File: src/rtl/matmul_pkg.sv
// Shared FSM state type and result-width helper for matrix_mult_seq.
// Signedness is selected at build time by MATMUL_SIGNED_EN (see matmul_mac).
package matmul_pkg;

    typedef enum logic [1:0] {
        LOAD = 2'd0,
        MAC  = 2'd1,
        OUT  = 2'd2
    } state_t;

    // Result element width: full product plus headroom for N accumulations.
    function automatic int unsigned acc_width(input int unsigned n, input int unsigned data_w);
        return (2 * data_w) + int'($clog2(n));
    endfunction

endpackage

File: src/rtl/matmul_mac.sv
// Multiply-accumulate unit: one product per enabled cycle, clear loads the first term.
// MATMUL_SIGNED_EN selects two's-complement operands; otherwise operands are unsigned.
module matmul_mac #(
    parameter int unsigned DATA_W = 8,
    parameter int unsigned ACC_W  = 18
) (
    input  logic              clk,
    input  logic              rst_n,
    input  logic              clear,
    input  logic              en,
    input  logic [DATA_W-1:0] a,
    input  logic [DATA_W-1:0] b,
    output logic [ACC_W-1:0]  sum
);

    localparam int unsigned PROD_W = 2 * DATA_W;
    localparam int unsigned EXT_W  = ACC_W - PROD_W;

    logic [PROD_W-1:0] product;
    logic [ACC_W-1:0]  term;

`ifdef MATMUL_SIGNED_EN
    // Sign-extend to the full product width so the truncated product is exact.
    assign product = $signed({{DATA_W{a[DATA_W-1]}}, a}) * $signed({{DATA_W{b[DATA_W-1]}}, b});
    assign term    = {{EXT_W{product[PROD_W-1]}}, product};
`else
    assign product = {{DATA_W{1'b0}}, a} * {{DATA_W{1'b0}}, b};
    assign term    = {{EXT_W{1'b0}}, product};
`endif

    always_ff @(posedge clk or negedge rst_n) begin
        if (!rst_n) begin
            sum <= '0;
        end else if (en) begin
            sum <= clear ? term : (sum + term);
        end
    end

endmodule

File: src/rtl/matrix_mult_seq.sv
// Sequential N x N matrix multiplier: load A/B row-major, emit C row-major with valid/ready.
// Operand signedness follows MATMUL_SIGNED_EN (handled inside matmul_mac).
module matrix_mult_seq
    import matmul_pkg::*;
#(
    parameter int unsigned  N      = 4,
    parameter int unsigned  DATA_W = 8,
    localparam int unsigned ACC_W  = acc_width(N, DATA_W)
) (
    input  logic              clk,
    input  logic              rst_n,
    input  logic              in_valid,
    output logic              in_ready,
    input  logic [DATA_W-1:0] in_a,
    input  logic [DATA_W-1:0] in_b,
    output logic              out_valid,
    input  logic              out_ready,
    output logic [ACC_W-1:0]  out_data,
    output logic              out_last,
    output logic              busy
);

    localparam int unsigned DEPTH  = N * N;
    localparam int unsigned ADDR_W = $clog2(DEPTH);
    localparam int unsigned IDX_W  = $clog2(N + 1);

    state_t            state;
    logic [ADDR_W-1:0] load_cnt;
    logic [IDX_W-1:0]  row;
    logic [IDX_W-1:0]  col;
    logic [IDX_W-1:0]  k;

    logic [DATA_W-1:0] a_mem [DEPTH];
    logic [DATA_W-1:0] b_mem [DEPTH];

    logic              load_fire;
    logic              mac_en;
    logic              mac_clear;
    logic [IDX_W-1:0]  k_sel;
    logic [ADDR_W-1:0] a_addr;
    logic [ADDR_W-1:0] b_addr;
    logic [ACC_W-1:0]  acc_sum;

    assign load_fire = (state == LOAD) && in_valid && in_ready;

    // k runs 0..N-1 accumulating; k == N is the cycle that registers the sum.
    assign mac_en    = (state == MAC) && (k != IDX_W'(N));
    assign mac_clear = mac_en && (k == '0);
    assign k_sel     = mac_en ? k : '0;
    assign a_addr    = (ADDR_W'(row) * ADDR_W'(N)) + ADDR_W'(k_sel);
    assign b_addr    = (ADDR_W'(k_sel) * ADDR_W'(N)) + ADDR_W'(col);

    // Operand storage is written only on load handshakes and never reset.
    always_ff @(posedge clk) begin
        if (load_fire) begin
            a_mem[load_cnt] <= in_a;
            b_mem[load_cnt] <= in_b;
        end
    end

    matmul_mac #(
        .DATA_W (DATA_W),
        .ACC_W  (ACC_W)
    ) u_mac (
        .clk    (clk),
        .rst_n  (rst_n),
        .clear  (mac_clear),
        .en     (mac_en),
        .a      (a_mem[a_addr]),
        .b      (b_mem[b_addr]),
        .sum    (acc_sum)
    );

    always_ff @(posedge clk or negedge rst_n) begin
        if (!rst_n) begin
            state     <= LOAD;
            load_cnt  <= '0;
            row       <= '0;
            col       <= '0;
            k         <= '0;
            in_ready  <= 1'b1;
            out_valid <= 1'b0;
            out_last  <= 1'b0;
            out_data  <= '0;
            busy      <= 1'b0;
        end else begin
            unique case (state)
                LOAD: begin
                    if (load_fire) begin
                        busy <= 1'b1;
                        if (load_cnt == ADDR_W'(DEPTH - 1)) begin
                            load_cnt <= '0;
                            in_ready <= 1'b0;
                            k        <= '0;
                            state    <= MAC;
                        end else begin
                            load_cnt <= load_cnt + ADDR_W'(1);
                        end
                    end
                end
                MAC: begin
                    if (k == IDX_W'(N)) begin
                        out_data  <= acc_sum;
                        out_valid <= 1'b1;
                        out_last  <= (row == IDX_W'(N - 1)) && (col == IDX_W'(N - 1));
                        k         <= '0;
                        state     <= OUT;
                    end else begin
                        k <= k + IDX_W'(1);
                    end
                end
                OUT: begin
                    // Result holds until accepted; column advances first, then row.
                    if (out_ready) begin
                        out_valid <= 1'b0;
                        out_last  <= 1'b0;
                        if (col == IDX_W'(N - 1)) begin
                            col <= '0;
                            if (row == IDX_W'(N - 1)) begin
                                row      <= '0;
                                in_ready <= 1'b1;
                                busy     <= 1'b0;
                                state    <= LOAD;
                            end else begin
                                row   <= row + IDX_W'(1);
                                state <= MAC;
                            end
                        end else begin
                            col   <= col + IDX_W'(1);
                            state <= MAC;
                        end
                    end
                end
                default: begin
                    state <= LOAD;
                end
            endcase
        end
    end

endmodule

File: config.mk
export PLATFORM = ihp-sg13g2
export DESIGN_NAME = matrix_mult_seq
export DESIGN_NICKNAME = d
export VERILOG_FILES = /design/src/rtl/matmul_pkg.sv /design/src/rtl/matmul_mac.sv /design/src/rtl/matrix_mult_seq.sv
export SDC_FILE = /design/constraint.sdc
export NUM_CORES = 1
export LEC_CHECK = 0
export BUFFER_PORTS_ARGS = -buffer_cell sg13g2_buf_2
export CORE_ASPECT_RATIO = 1.1
export CORE_MARGIN = 22
export CORE_UTILIZATION = 63
export DETAILED_ROUTE_END_ITERATION = 6
export PLACE_DENSITY = 0.83
export SLEW_MARGIN = 20
export SYNTH_ARGS = -nofsm -noshare
export SYNTH_HDL_FRONTEND = slang
export SYNTH_SLANG_ARGS = --single-unit
File: constraint.sdc
create_clock -name clk -period 4.95 [get_ports clk]
set_input_delay 0.2475 -clock clk [delete_from_list [all_inputs] [get_ports clk]]
set_output_delay 0.2475 -clock clk [all_outputs]
set_load 0.02 [all_outputs]
# ---- Yosys cells after proc, flatten, opt, wreduce, memory -nomap -nowiden
# Memories as Yosys holds them, arrays and structs flattened.
# Cells that the tools add are included.
dict set report word_totals {
  input_bits 20
  n_memories 2
  latch_bits 0
  rom_bits 0
  reg_bits 55
  ram_bits 256
  output_inout_bits 22
}
# name depth width read_ports rd_ports_with_merged_regs write_ports line_no
set mem_list {}
lappend mem_list {a_mem 16 8 1 0 1 matrix_mult_seq.sv:33} ;# logic [DATA_W-1:0] a_mem [DEPTH];
lappend mem_list {b_mem 16 8 1 0 1 matrix_mult_seq.sv:34} ;# logic [DATA_W-1:0] b_mem [DEPTH];
dict set report op_classes {
  n_reduce_logical 19
  n_shift 0
  n_mul 1
  n_mux 34
  add_sub_neg 7
  eq_ne 13
  order_cmp 0
  n_bitwise 0
  div 0
}
# op n
set op_table {}
lappend op_table {{18-bit by 16-bit adder with 18-bit output} 1}
lappend op_table {{18-bit two-way mux} 1}
lappend op_table {{3-bit two-way mux} 6}
lappend op_table {{8-bit by 8-bit multiplier with 16-bit output} 1}
lappend op_table {{1-bit two-way mux} 15}
lappend op_table {{2-bit two-way mux} 5}
lappend op_table {{3-bit by 1-bit adder with 3-bit output (second input constant)} 3}
lappend op_table {{3-bit AND reduction} 3}
lappend op_table {{4-bit by 3-bit adder with 4-bit output} 2}
lappend op_table {{2-bit != test (second input constant)} 4}
lappend op_table {{1-bit case mux with 2 select lines} 4}
lappend op_table {{3-bit by 2-bit equality test with 1-bit output (second input constant)} 2}
lappend op_table {{2-bit case mux with 3 select lines} 1}
lappend op_table {{3-bit case mux with 2 select lines} 1}
lappend op_table {{2-bit AND reduction} 3}
lappend op_table {{6-bit AND reduction} 1}
lappend op_table {{2-bit nonzero test} 3}
lappend op_table {{1-bit logical AND} 5}
lappend op_table {{5-bit AND reduction} 1}
lappend op_table {{4-bit by 1-bit adder with 4-bit output (second input constant)} 1}
lappend op_table {{4-bit equality test (second input constant)} 1}
lappend op_table {{4-bit two-way mux} 1}
lappend op_table {{2-bit by 1-bit != test with 1-bit output (second input constant)} 2}
lappend op_table {{4-bit AND reduction} 1}
lappend op_table {{6 further kinds} 6}

# ---- Logic depth before layout (Yosys ltp)
# Gate-level depths: netlist (run 1).
# An unclocked memory read counts as a cell.
dict set report logic_depth {
  ltp_word 8
  mapped_depth 41
  mapped_depth_nobuf 26
}

# ---- Modules after synthesis
# A second synthesis (run 1) with hierarchy kept.
dict set report hier_totals {
  cells_unflattened 1828
  area_unflattened_um2 34143.9
}
# module cells_per_inst area_per_inst_um2 instances
set by_module_without_submodules {}
lappend by_module_without_submodules {matrix_mult_seq 1058 25470.1 1}
lappend by_module_without_submodules {matmul_mac 770 8673.7 1}

# ---- Worst setup path before layout (run 1)
# No wires, ideal clock.
dict set report synth_timing {
  path_kind {flip-flop to flip-flop}
  from {register state[0]}
  to {register u_mac.sum[17]}
  period_less_slack_ns 4.398
  n_path_buf 9
  path_stages_with_launch 36
  slack_ns 0.552
  setup_time_ns 0.124
  t_arrival_ns 4.274
  required_time_ns 4.826
  cell_sequence {dfrbpq_1 -> buf_8 -> nor2b_2 -> buf_8 -> buf_16 -> a221oi_1 -> or4_1 -> nor3_2 -> a22oi_1 -> buf_2 -> buf_8 -> nand2b_2 -> xnor2_1 -> xnor2_1 -> mux2_1 -> nor4_2 -> and2_1 -> buf_1 -> nand3b_1 -> a221oi_1 -> nand2b_2 -> mux2_1 -> xor2_1 -> a221oi_1 -> nand3_1 -> a21oi_2 -> buf_8 -> nand3_1 -> and4_1 -> buf_4 -> and4_1 -> buf_4 -> o21ai_1 -> a21oi_2 -> or3_1 -> a21oi_2}
}
dict set report synth_via {
  elab_chain_len 8
}
# item line_no
set synth_lines {}
lappend synth_lines {{start: declaration} matrix_mult_seq.sv:27} ;# state_t state;
lappend synth_lines {{start signal: assignment} matrix_mult_seq.sv:76} ;# state <= LOAD;
lappend synth_lines {{start signal: assignment} matrix_mult_seq.sv:95} ;# state <= MAC;
lappend synth_lines {{start signal: assignment} matrix_mult_seq.sv:107} ;# state <= OUT;
lappend synth_lines {{2-bit by 1-bit equality test with 1-bit output *} matrix_mult_seq.sv:47} ;# assign mac_en = (state == MAC) && (k != IDX_W'(N));
lappend synth_lines {{1-bit logical AND *} matrix_mult_seq.sv:47}
lappend synth_lines {{3-bit two-way mux} matrix_mult_seq.sv:49} ;# assign k_sel = mac_en ? k : '0;
lappend synth_lines {{4-bit by 3-bit adder with 4-bit output, on equally long branches} {matrix_mult_seq.sv:50, matrix_mult_seq.sv:51}}
lappend synth_lines {{memory 16 x 8 bit, on equally long branches} --}
lappend synth_lines {{8-bit by 8-bit multiplier with 16-bit output} matmul_mac.sv:27} ;# assign product = {{DATA_W{1'b0}}, a} * {{DATA_W{1'b0}}, b};
lappend synth_lines {{18-bit by 16-bit adder with 18-bit output} matmul_mac.sv:35} ;# sum <= clear ? term : (sum + term);
lappend synth_lines {{18-bit two-way mux} matmul_mac.sv:35}
lappend synth_lines {{end signal: assignment} matmul_mac.sv:35}
lappend synth_lines {{end: declaration} matmul_mac.sv:13} ;# output logic [ACC_W-1:0] sum
# Mark *: on every way between the ends. The rest lies on a longest branch, timed or not.
# A chain may end at the register's enable or synchronous reset.

# ---- Worst setup path in the final report (run 1)
dict set report layout_timing {
  from {register k[2]}
  to {register u_mac.sum[17]}
}
dict set report layout_via {
  elab_chain_len 8
}
# item line_no
set layout_lines {}
lappend layout_lines {{start: declaration} matrix_mult_seq.sv:31} ;# logic [IDX_W-1:0] k;
lappend layout_lines {{start signal: assignment} matrix_mult_seq.sv:109} ;# k <= k + IDX_W'(1);
lappend layout_lines {{3-bit != test} matrix_mult_seq.sv:47}
lappend layout_lines {{1-bit logical AND} matrix_mult_seq.sv:47}
lappend layout_lines {{3-bit two-way mux} matrix_mult_seq.sv:49}
lappend layout_lines {{4-bit by 3-bit adder with 4-bit output, on equally long branches} {matrix_mult_seq.sv:50, matrix_mult_seq.sv:51}}
lappend layout_lines {{memory 16 x 8 bit, on equally long branches} --}
lappend layout_lines {{8-bit by 8-bit multiplier with 16-bit output} matmul_mac.sv:27}
lappend layout_lines {{18-bit by 16-bit adder with 18-bit output} matmul_mac.sv:35}
lappend layout_lines {{18-bit two-way mux} matmul_mac.sv:35}
# Several ways; a longest one is shown, not always the timed one.

==> summary.md, run 1 <==
| Metric | Value |
|---|---|
| Initial core utilization | 0.633 |
| Sequential share of the synthesized area | 0.424 |
| Die Ht | 294 um |
| I/O pins | 42 |
| Syn avg cell area | 18.0 um^2 |
| CP peak stage delay | 280 ps |
| CTS tree | built |
| H-Tree Depth | 3 |
| Levels on crit path | 31 |
| Max-fanout violation count | 0 |
| Global-route wire length before repair | 112000 um |
| Slew Limit Fails | 0 |
| Iter 0 DRT Violations | 1376 |
| Leading cell type in the layout, fill and taps excluded | dfrbpq_1 |
| Min-delay src | in_a[1] |
| Critical Path AT | 5030 ps |
| Setup crit start kind | register |
| Reg clk slew, reported paths | 30 ps |
| Initial antenna violation count | 0 |
| Root buf cell | buf_8 |
| CP top delay family | simple AND/OR/NAND/NOR gates |
| Global route overflow | 0 |
| P&R area growth vs syn | 12.2% |
| Routed WL | 75100 um |
| IO Port Bufs | 41 |
| Clock Tree Buf Depth | 3 |
| WHS Path Cells | 2 |
| Gp weighted congestion | 0.516 |
| Yosys warns | 1 |
| Nets | 2453 |
| CP Launch Point | k[2] |
| Tmin final | 4850 ps |
| Die span in x | 272 um |
| Remaining DRCs | 0 |
| Share of cells above drive strength 1 | 0.109 |
| Critical Path Fanout Max | 8 |
| Worst-Margin Slew | 819 ps |
| Commonest cells after routing, fill and taps aside | dfrbpq_1 (305), mux2_1 (292), tiehi (256), buf_1 (249), o21ai_1 (151) |
| Worst Setup End Kind | register |
| Vias in the first global route | 15593 |
| Via density | 6.85 |
| Worst Hold Class | primary input to register |
| CTS Sinks | 311 |
| Critical setup path kind | register to register |
| Final HPWL DP | 56000 um |
| WL/cell | 30.9 um |
| Row count | 66 |
| Fmax | 0.206 GHz |
| Unique masters post-synth | 40 |
| N_diodes | 0 |
| Final Hold Vio Count | 0 |
| Later-pin clock latency in the skew report | 310 ps |
| Status | complete, no violations |
| DRT Pass-1 Iters | 5 |
| Crit path required time | 5130 ps |
| Core Area | 0.0568 mm^2 |
| Max-Cap Viols | 0 |
| Total CTS buffers | 48 |
| Worst reg2reg path depth | 31 |
| Via Count | 16662 |
| # Taps | 0 |
| Main flop type after synthesis | dfrbpq_1 |
| Largest net degree at the start of global routing | 9 |
| Max_slew headroom | 0.673 |
| Most frequent CP cell | xnor2_1 |
| Antenna viol nets, final | 0 |
| Slowest-stage cell, CP | a221oi_1 |
| Post-Syn Instances | 1998 |
| Final setup fails | 0 |
| R2r startpoint | k[2] |
| Synth Register Bits | 311 |
| GRT Util Overall | 0.119 |
| Clk_skew | 14.3 ps |
| Crit path buf inv count | 5 |
| Post-synthesis cell area | 0.0359 mm^2 |
| Period utilisation layout | 0.979 |
| Layout Utilization | 0.710 |
| Die area | 0.0800 mm^2 |
## per-stage QoR
stage	hold WS, ps	setup WS, ps	cells	cell area [um^2]	setup TNS (ps)
2_1_floorplan	253	552	2253	37800	0
3_3_place_gp	266	-22.9	2271	37000	-22.9
3_5_place_dp	266	-175	2271	37000	-545
4_1_cts	104	0.834	2332	39100	0
5_1_grt	108	-109	2433	40300	-299
6_report	139	103	2433	40300	0
## flip-flops by register name (all words and copies together), names as in the netlist
register and flops:
load_cnt 4, col 3, out_data 18, row 3
state 2, a_mem 128, b_mem 128, k 3
in_ready 1, u_mac.sum 18, out_last 1, out_valid 1
busy 1
## path summary, 6_finish.rpt
kind,endpoint,slack (ps)
worst min register to register,row[2],280
max in group asynchronous,col[2],3730
worst max register to register,u_mac.sum[17],100
worst max-delay path,u_mac.sum[17],100
min in group asynchronous,out_data[6],150
worst min-delay path,a_mem[9][1],140
## kinds of logic after synthesis
| group | count (synthesis) | synth area share |
|---|---|---|
| other | 1 | 0.000202 |
| xor gates and xnor gates | 100 | 0.0404 |
| AOI/OAI and AO/OA | 355 | 0.102 |
| buffers and inverters | 303 | 0.0884 |
| DFF | 311 | 0.424 |
| muxes | 333 | 0.191 |
| and+or+nand+nor | 595 | 0.154 |
## routing by layer
| layer | wire (um) | global-route usage | vias up |
|---|---|---|---|
| Metal1 | - | - | 7918 |
| Metal2 | 37800 | 0.312 | 7732 |
| Metal3 | 29400 | 0.167 | 999 |
| Metal4 | 7650 | 0.0141 | 13 |
| Metal5 | 132 | 0 | - |
## cells in the mapped netlist (35+ instances only)
cell type	n	share of area
nand2b_1	39	0.0099
a21oi_1	86	0.022
buf_2	42	0.011
nand3_1	50	0.013
nor3_1	51	0.013
mux2_1	293	0.15
xnor2_1	71	0.029
inv_1	49	0.0074
mux4_1	40	0.042
o21ai_1	151	0.038
buf_1	135	0.027
nand2_1	125	0.025
and2_1	35	0.0088
a221oi_1	36	0.015
a21o_1	44	0.016
nor2_1	114	0.023
nor4_1	43	0.013
dfrbpq_1	311	0.42
buf_4	35	0.014
## cell type report
class / count / area (um^2)
multi-input combinational: 1383 / 17700
tie: 256 / 1860
timing repair buffer: 379 / 3190
sequential: 311 / 15200
clock inverter: 1 / 5.44
inverter: 54 / 303
clock buffer: 49 / 2030
fill: 2343 / 16500
## what timing repair did
item	4_1_cts	5_1_grt
hold buffers	0	0
setup buffers	11	101
pin swaps	8	83
resized for setup	9	85
endpoints found under the setup margin	5	7
Power of run 1 is not shown: default switching activity piles up to over one toggle a cycle in this logic, so the estimate is an artifact.
==> run 2: changes to the inputs <==
Settings changed: CORE_UTILIZATION 63 to 57, GPL_TIMING_DRIVEN set to 0, PLACE_DENSITY 0.83 to 0.79, RECOVER_POWER set to 25.
Clock period 4.95 ns to 4.1 ns, I/O delays scaled along.
==> run 2 against run 1 <==
  * Global-route usage up 0.68 points
  * Clock skew grew 0.73 ps
  * The flow now finishes with violations (setup timing)
  * Critical path type unchanged
  * Via count up 7.2%
  * Cell area is 9.5% higher
  * Sequential share of layout area is 3.3 points lower
  * Die area rose by 8.9%
  * Largest cell class unchanged
==> summary.md, run 2 (same netlist as run 1, synthesis figures left out) <==
| Metric | Value |
|---|---|
| Status | complete, but fails checks (was complete, no violations) |
| Failing checks | setup timing |
| Antenna viol nets, final | 0 (unchanged) |
| Clk_skew | 15.0 ps (was 14.3 ps) |
| Total CTS buffers | 48 (unchanged) |
| Worst Hold Class | primary input to register (unchanged) |
| Hold buffers post-CTS | 0 (unchanged) |
| Fillers | 2660 (was 2343) |
| DP Cell Count | 2391 (was 2271) |
| Later-pin clock latency in the skew report | 320 ps (was 310 ps) |
| GRT Util Overall | 0.126 (was 0.119) |
| CP peak stage delay | 270 ps (was 280 ps) |
| Max_slew headroom | 0.743 (was 0.673) |
| DRT Pass-1 Iters | 5 (unchanged) |
| Core Area | 0.0623 mm^2 (was 0.0568 mm^2) |
| Global route overflow | 0 (unchanged) |
| Routed WL | 87800 um (was 75100 um) |
| RSZ-0062 raised after global routing | yes |
| Clock Tree Buf Depth | 3 (unchanged) |
| Nets | 2696 (was 2453) |
| Via Count | 17868 (was 16662) |
| Critical setup path kind | register to register (unchanged) |
| Multi-input gate area | 0.0179 mm^2 (was 0.0177 mm^2) |
| WL/cell | 32.8 um (was 30.9 um) |
| Initial antenna violation count | 0 (unchanged) |
| Worst setup margin | -1240 ps (was 103 ps) |
| Commonest cells after routing, fill and taps aside | buf_1 (380), dfrbpq_1 (307), mux2_1 (291), tiehi (256), o21ai_1 (151) (was dfrbpq_1 (305), mux2_1 (292), tiehi (256), buf_1 (249), o21ai_1 (151)) |
| Worst hold slack | 102 ps (was 139 ps) |
| Worst-Margin Slew | 645 ps (was 819 ps) |
| Share of cells above drive strength 1 | 0.158 (was 0.109) |
| Final HPWL DP | 62000 um (was 56000 um) |
| I/O pins | 42 (unchanged) |
| Reg clk slew, reported paths | 30 ps (about the same) |
| Pre-CTS worst setup slack | -2200 ps (was -175 ps) |
| Initial core utilization | 0.576 (was 0.633) |
| Max-Cap Viols | 0 (unchanged) |
| Root buf cell | buf_8 (unchanged) |
| Register area | 0.0152 mm^2 (about the same) |
| Row count | 69 (was 66) |
| Largest net degree at the start of global routing | 9 (unchanged) |
| Final Hold Vio Count | 0 (unchanged) |
| Die span in x | 283 um (was 272 um) |
| Via density | 6.68 (was 6.85) |
| Critical Path Fanout Max | 8 (unchanged) |
| Gp weighted congestion | 0.513 (was 0.516) |
| P&R area growth vs syn | 22.9% (was 12.2%) |
| Tmin final | 5340 ps (was 4850 ps) |
| Remaining DRCs | 0 (unchanged) |
| Fmax | 0.187 GHz (was 0.206 GHz) |
| Iter 0 DRT Violations | 1416 (was 1376) |
| Setup crit start kind | register (unchanged) |
| Final instance area | 0.0441 mm^2 (was 0.0403 mm^2) |
| CTS Sinks | 311 (unchanged) |
| Slowest-stage cell, CP | a221oi_1 (unchanged) |
| Leading cell type in the layout, fill and taps excluded | buf_1 (was dfrbpq_1) |
| # Taps | 0 (unchanged) |
| Final cell count without fillers | 2676 (was 2433) |
| Crit path required time | 4260 ps (was 5130 ps) |
| Slew Limit Fails | 0 (unchanged) |
| N_diodes | 0 (unchanged) |
| Global-route wire length before repair | 127000 um (was 112000 um) |
| Die Ht | 307 um (was 294 um) |
| Critical Path AT | 5500 ps (was 5030 ps) |
| Top Registers | a_mem x128, b_mem x128 (unchanged) |
| Final setup fails | 10 (was 0) |
| Die area | 0.0870 mm^2 (was 0.0800 mm^2) |
| Max-fanout violation count | 0 (unchanged) |
| DP Area | 0.0388 mm^2 (was 0.0370 mm^2) |
| Most frequent CP cell | buf_1 (was xnor2_1) |
| Vias in the first global route | 16783 (was 15593) |
| IO Port Bufs | 25 (was 41) |
| Worst Setup End Kind | register (unchanged) |
| Period utilisation layout | 1.30 (was 0.979) |
| CTS tree | built (unchanged) |
| H-Tree Depth | 3 (unchanged) |
-- run 2: routing by layer --
layer | vias up | global-route usage | wire (um) | share of wire
Metal1 | 8440 | - | - | -
Metal2 | 8241 | 0.330 | 45400 | 0.52
Metal3 | 1155 | 0.170 | 32800 | 0.37
Metal4 | 32 | 0.0227 | 9340 | 0.11
Metal5 | - | 0 | 147 | 0.0017
-- run 2: layout make-up --
type / instances / area share
clock buffer: 49 / 0.0459
tie: 256 / 0.0421
sequential: 311 / 0.345
timing repair buffer: 388 / 0.0883
inverter: 54 / 0.00723
buffer: 234 / 0.0645
multi-input combinational: 1383 / 0.407
clock inverter: 1 / 0.000123
-- run 2: final timing paths --
kind                           start             to  slack, ps  depth (start not counted)
hold reg to reg               row[2]         row[2]        280                          1
hold / removal             out_ready       state[1]        100                          3
setup reg to reg              row[0]   u_mac.sum[9]      -1240                         52
setup / recovery              row[0]   u_mac.sum[9]      -1240                         52
min in group asynchronous      rst_n  u_mac.sum[15]        290                          2
max in group asynchronous      rst_n   out_data[13]       3180                          4
-- run 2: per-stage QoR --
step	setup TNS (ps)	util
detailed placement	-17960	0.623
global route	-12490	0.708
CTS	-5860	0.687
global placement	-6360	0.610
floorplan	-580	-
finish	-9720	0.708
-- run 2: critical path, delay by kind of cell (launching register included) --
family / cells / cell delay [ps]
AND/OR/NAND/NOR: 7 / 570
XOR/XNOR: 6 / 810
buffers and inverters: 31 / 2610
flip-flops: 1 / 200
multiplexers: 1 / 150
AO/OA/AOI/OAI: 7 / 850
-- run 2: repair_timing --
action                                 CTS  global route
setup endpoints to repair               13            12
resized for setup                      182           125
setup buffers                          150           113
endpoints found under the hold margin    0             0
pin swaps                              102            96
gates cloned                             0             0
Power of run 2 is left out for the same reason.
==> run 3: changes to the inputs <==
Settings changed: CAP_MARGIN set to 20, RECOVER_POWER 25 to not set.
==> run 3 against run 2 <==
  * The flow still finishes with violations (setup timing)
  * Utilization is 0.067 points higher
  * Die area did not move
  * Sequential cell count is the same
  * Maximum frequency fell by 0.44%
  * Count of clock-buffer cells in the layout is the same
  * Final cell count unchanged
  * Register-to-register slack got worse by 20 ps
  * First-iteration DRC count increased by 1.2%
==> summary.md, run 3 (same netlist as run 1, synthesis figures left out) <==
| Metric | Value |
|---|---|
| Period utilisation layout | 1.31 (was 1.30) |
| GRT Util Overall | 0.126 (unchanged) |
| Antenna viol nets, final | 0 (unchanged) |
| Critical Path Fanout Max | 8 (unchanged) |
| Gp weighted congestion | 0.513 (unchanged) |
| Later-pin clock latency in the skew report | 320 ps (about the same) |
| Die Ht | 307 um (unchanged) |
| Global route overflow | 0 (unchanged) |
| Nets | 2696 (unchanged) |
| Slew Limit Fails | 0 (unchanged) |
| RSZ-0062 raised after global routing | yes (unchanged) |
| # Taps | 0 (unchanged) |
| Clk_skew | 14.8 ps (was 15.0 ps) |
| Initial antenna violation count | 0 (unchanged) |
| Worst setup margin | -1260 ps (was -1240 ps) |
| Leading cell type in the layout, fill and taps excluded | buf_1 (unchanged) |
| Initial core utilization | 0.576 (unchanged) |
| Failing checks | setup timing (unchanged) |
| Total CTS buffers | 48 (unchanged) |
| Status | complete, but fails checks (unchanged) |
| N_diodes | 0 (unchanged) |
| DRT Pass-1 Iters | 7 (was 5) |
| Max-Cap Viols | 0 (unchanged) |
| CP peak stage delay | 280 ps (was 270 ps) |
| Share of cells above drive strength 1 | 0.166 (was 0.158) |
| Core Area | 0.0623 mm^2 (unchanged) |
| Max_slew headroom | 0.739 (was 0.743) |
| P&R area growth vs syn | 23.1% (was 22.9%) |
| Most frequent CP cell | buf_1 (unchanged) |
| Die span in x | 283 um (unchanged) |
| IO Port Bufs | 25 (unchanged) |
| Remaining DRCs | 0 (unchanged) |
| Critical setup path kind | register to register (unchanged) |
| CTS Sinks | 311 (unchanged) |
| Global-route wire length before repair | 127000 um (unchanged) |
| Tmin final | 5360 ps (was 5340 ps) |
| Final HPWL DP | 62000 um (unchanged) |
| Iter 0 DRT Violations | 1433 (was 1416) |
| Crit path required time | 4260 ps (about the same) |
| Top Registers | a_mem x128, b_mem x128 (unchanged) |
| Worst Hold Class | primary input to register (unchanged) |
| Slowest-stage cell, CP | a221oi_1 (unchanged) |
| Setup_tns | -9890 ps (was -9720 ps) |
| Worst-Margin Slew | 655 ps (was 645 ps) |
| Via density | 6.72 (was 6.68) |
| Routed WL | 87800 um (about the same) |
| Via Count | 17979 (was 17868) |
| Fmax | 0.186 GHz (was 0.187 GHz) |
| Vias in the first global route | 16783 (unchanged) |
| Row count | 69 (unchanged) |
| Worst Setup End Kind | register (unchanged) |
| Final Hold Vio Count | 0 (unchanged) |
| Commonest cells after routing, fill and taps aside | buf_1 (357), dfrbpq_1 (307), mux2_1 (291), tiehi (256), o21ai_1 (151) (was buf_1 (380), dfrbpq_1 (307), mux2_1 (291), tiehi (256), o21ai_1 (151)) |
| Root buf cell | buf_8 (unchanged) |
| Final setup fails | 10 (unchanged) |
| Largest net degree at the start of global routing | 9 (unchanged) |
| Clock Tree Buf Depth | 3 (unchanged) |
| WL/cell | 32.8 um (about the same) |
| Setup crit start kind | register (unchanged) |
| Reg clk slew, reported paths | 30 ps (about the same) |
| Max-fanout violation count | 0 (unchanged) |
| H-Tree Depth | 3 (unchanged) |
| Critical Path AT | 5530 ps (was 5500 ps) |
| Die area | 0.0870 mm^2 (unchanged) |
| I/O pins | 42 (unchanged) |
| CTS tree | built (unchanged) |
[run 3: timing repair]
| item | 4_1_cts | 5_1_grt |
|---|---|---|
| pin swaps | 102 | 96 |
| setup buffers | 150 | 113 |
| hold buffers | 0 | 0 |
| setup endpoints to repair | 13 | 12 |
| gates resized for setup | 182 | 125 |
| gates cloned | 0 | 0 |
[run 3: path summary, 6_finish.rpt]
path | start | end | slack [ps] | cells past startpoint
max | row[0] | u_mac.sum[9] | -1260 | 52
min | out_ready | state[1] | 100 | 3
max reg2reg | row[0] | u_mac.sum[9] | -1260 | 52
min reg2reg | row[2] | row[2] | 280 | 1
max in group asynchronous | rst_n | out_data[13] | 3230 | 4
min in group asynchronous | rst_n | u_mac.sum[15] | 250 | 2
[run 3: critical path, delay by kind of cell, from the launching register on]
family,cells,cell delay [ps]
AOI/OAI and AO/OA,7,870
xor gates and xnor gates,6,820
muxes,1,150
and+or+nand+nor,7,560
DFF,1,200
buffers and inverters,31,2620
[run 3: cell type report]
cell class	instances	area [um^2]
Buffer	234	2850
Clock inverter	1	5.44
Sequential cell	311	15200
Multi-Input combinational cell	1383	17900
Fill cell	2647	18200
Inverter	54	319
Tie cell	256	1860
Timing Repair Buffer	388	3940
Clock buffer	49	2030
[run 3: per-stage QoR]
step | cells | util | cell area [um^2] | hold slack, ps | setup slack, ps
after floorplan | 2253 | - | 37800 | 253 | -232
after global placement | 2278 | 0.610 | 38000 | 265 | -1080
after detailed placement | 2391 | 0.623 | 38800 | 275 | -2200
after CTS | 2584 | 0.687 | 42800 | 71.4 | -837
after global routing | 2676 | 0.709 | 44200 | 68.7 | -1510
final | 2676 | 0.709 | 44200 | 105 | -1260
[run 3: routing by layer]
layer | wire length [um] | GRT usage
Metal2 | 45600 | 0.330
Metal5 | 284 | 0
Metal3 | 32800 | 0.170
Metal4 | 9130 | 0.0227
Power of run 3 is left out for the same reason.
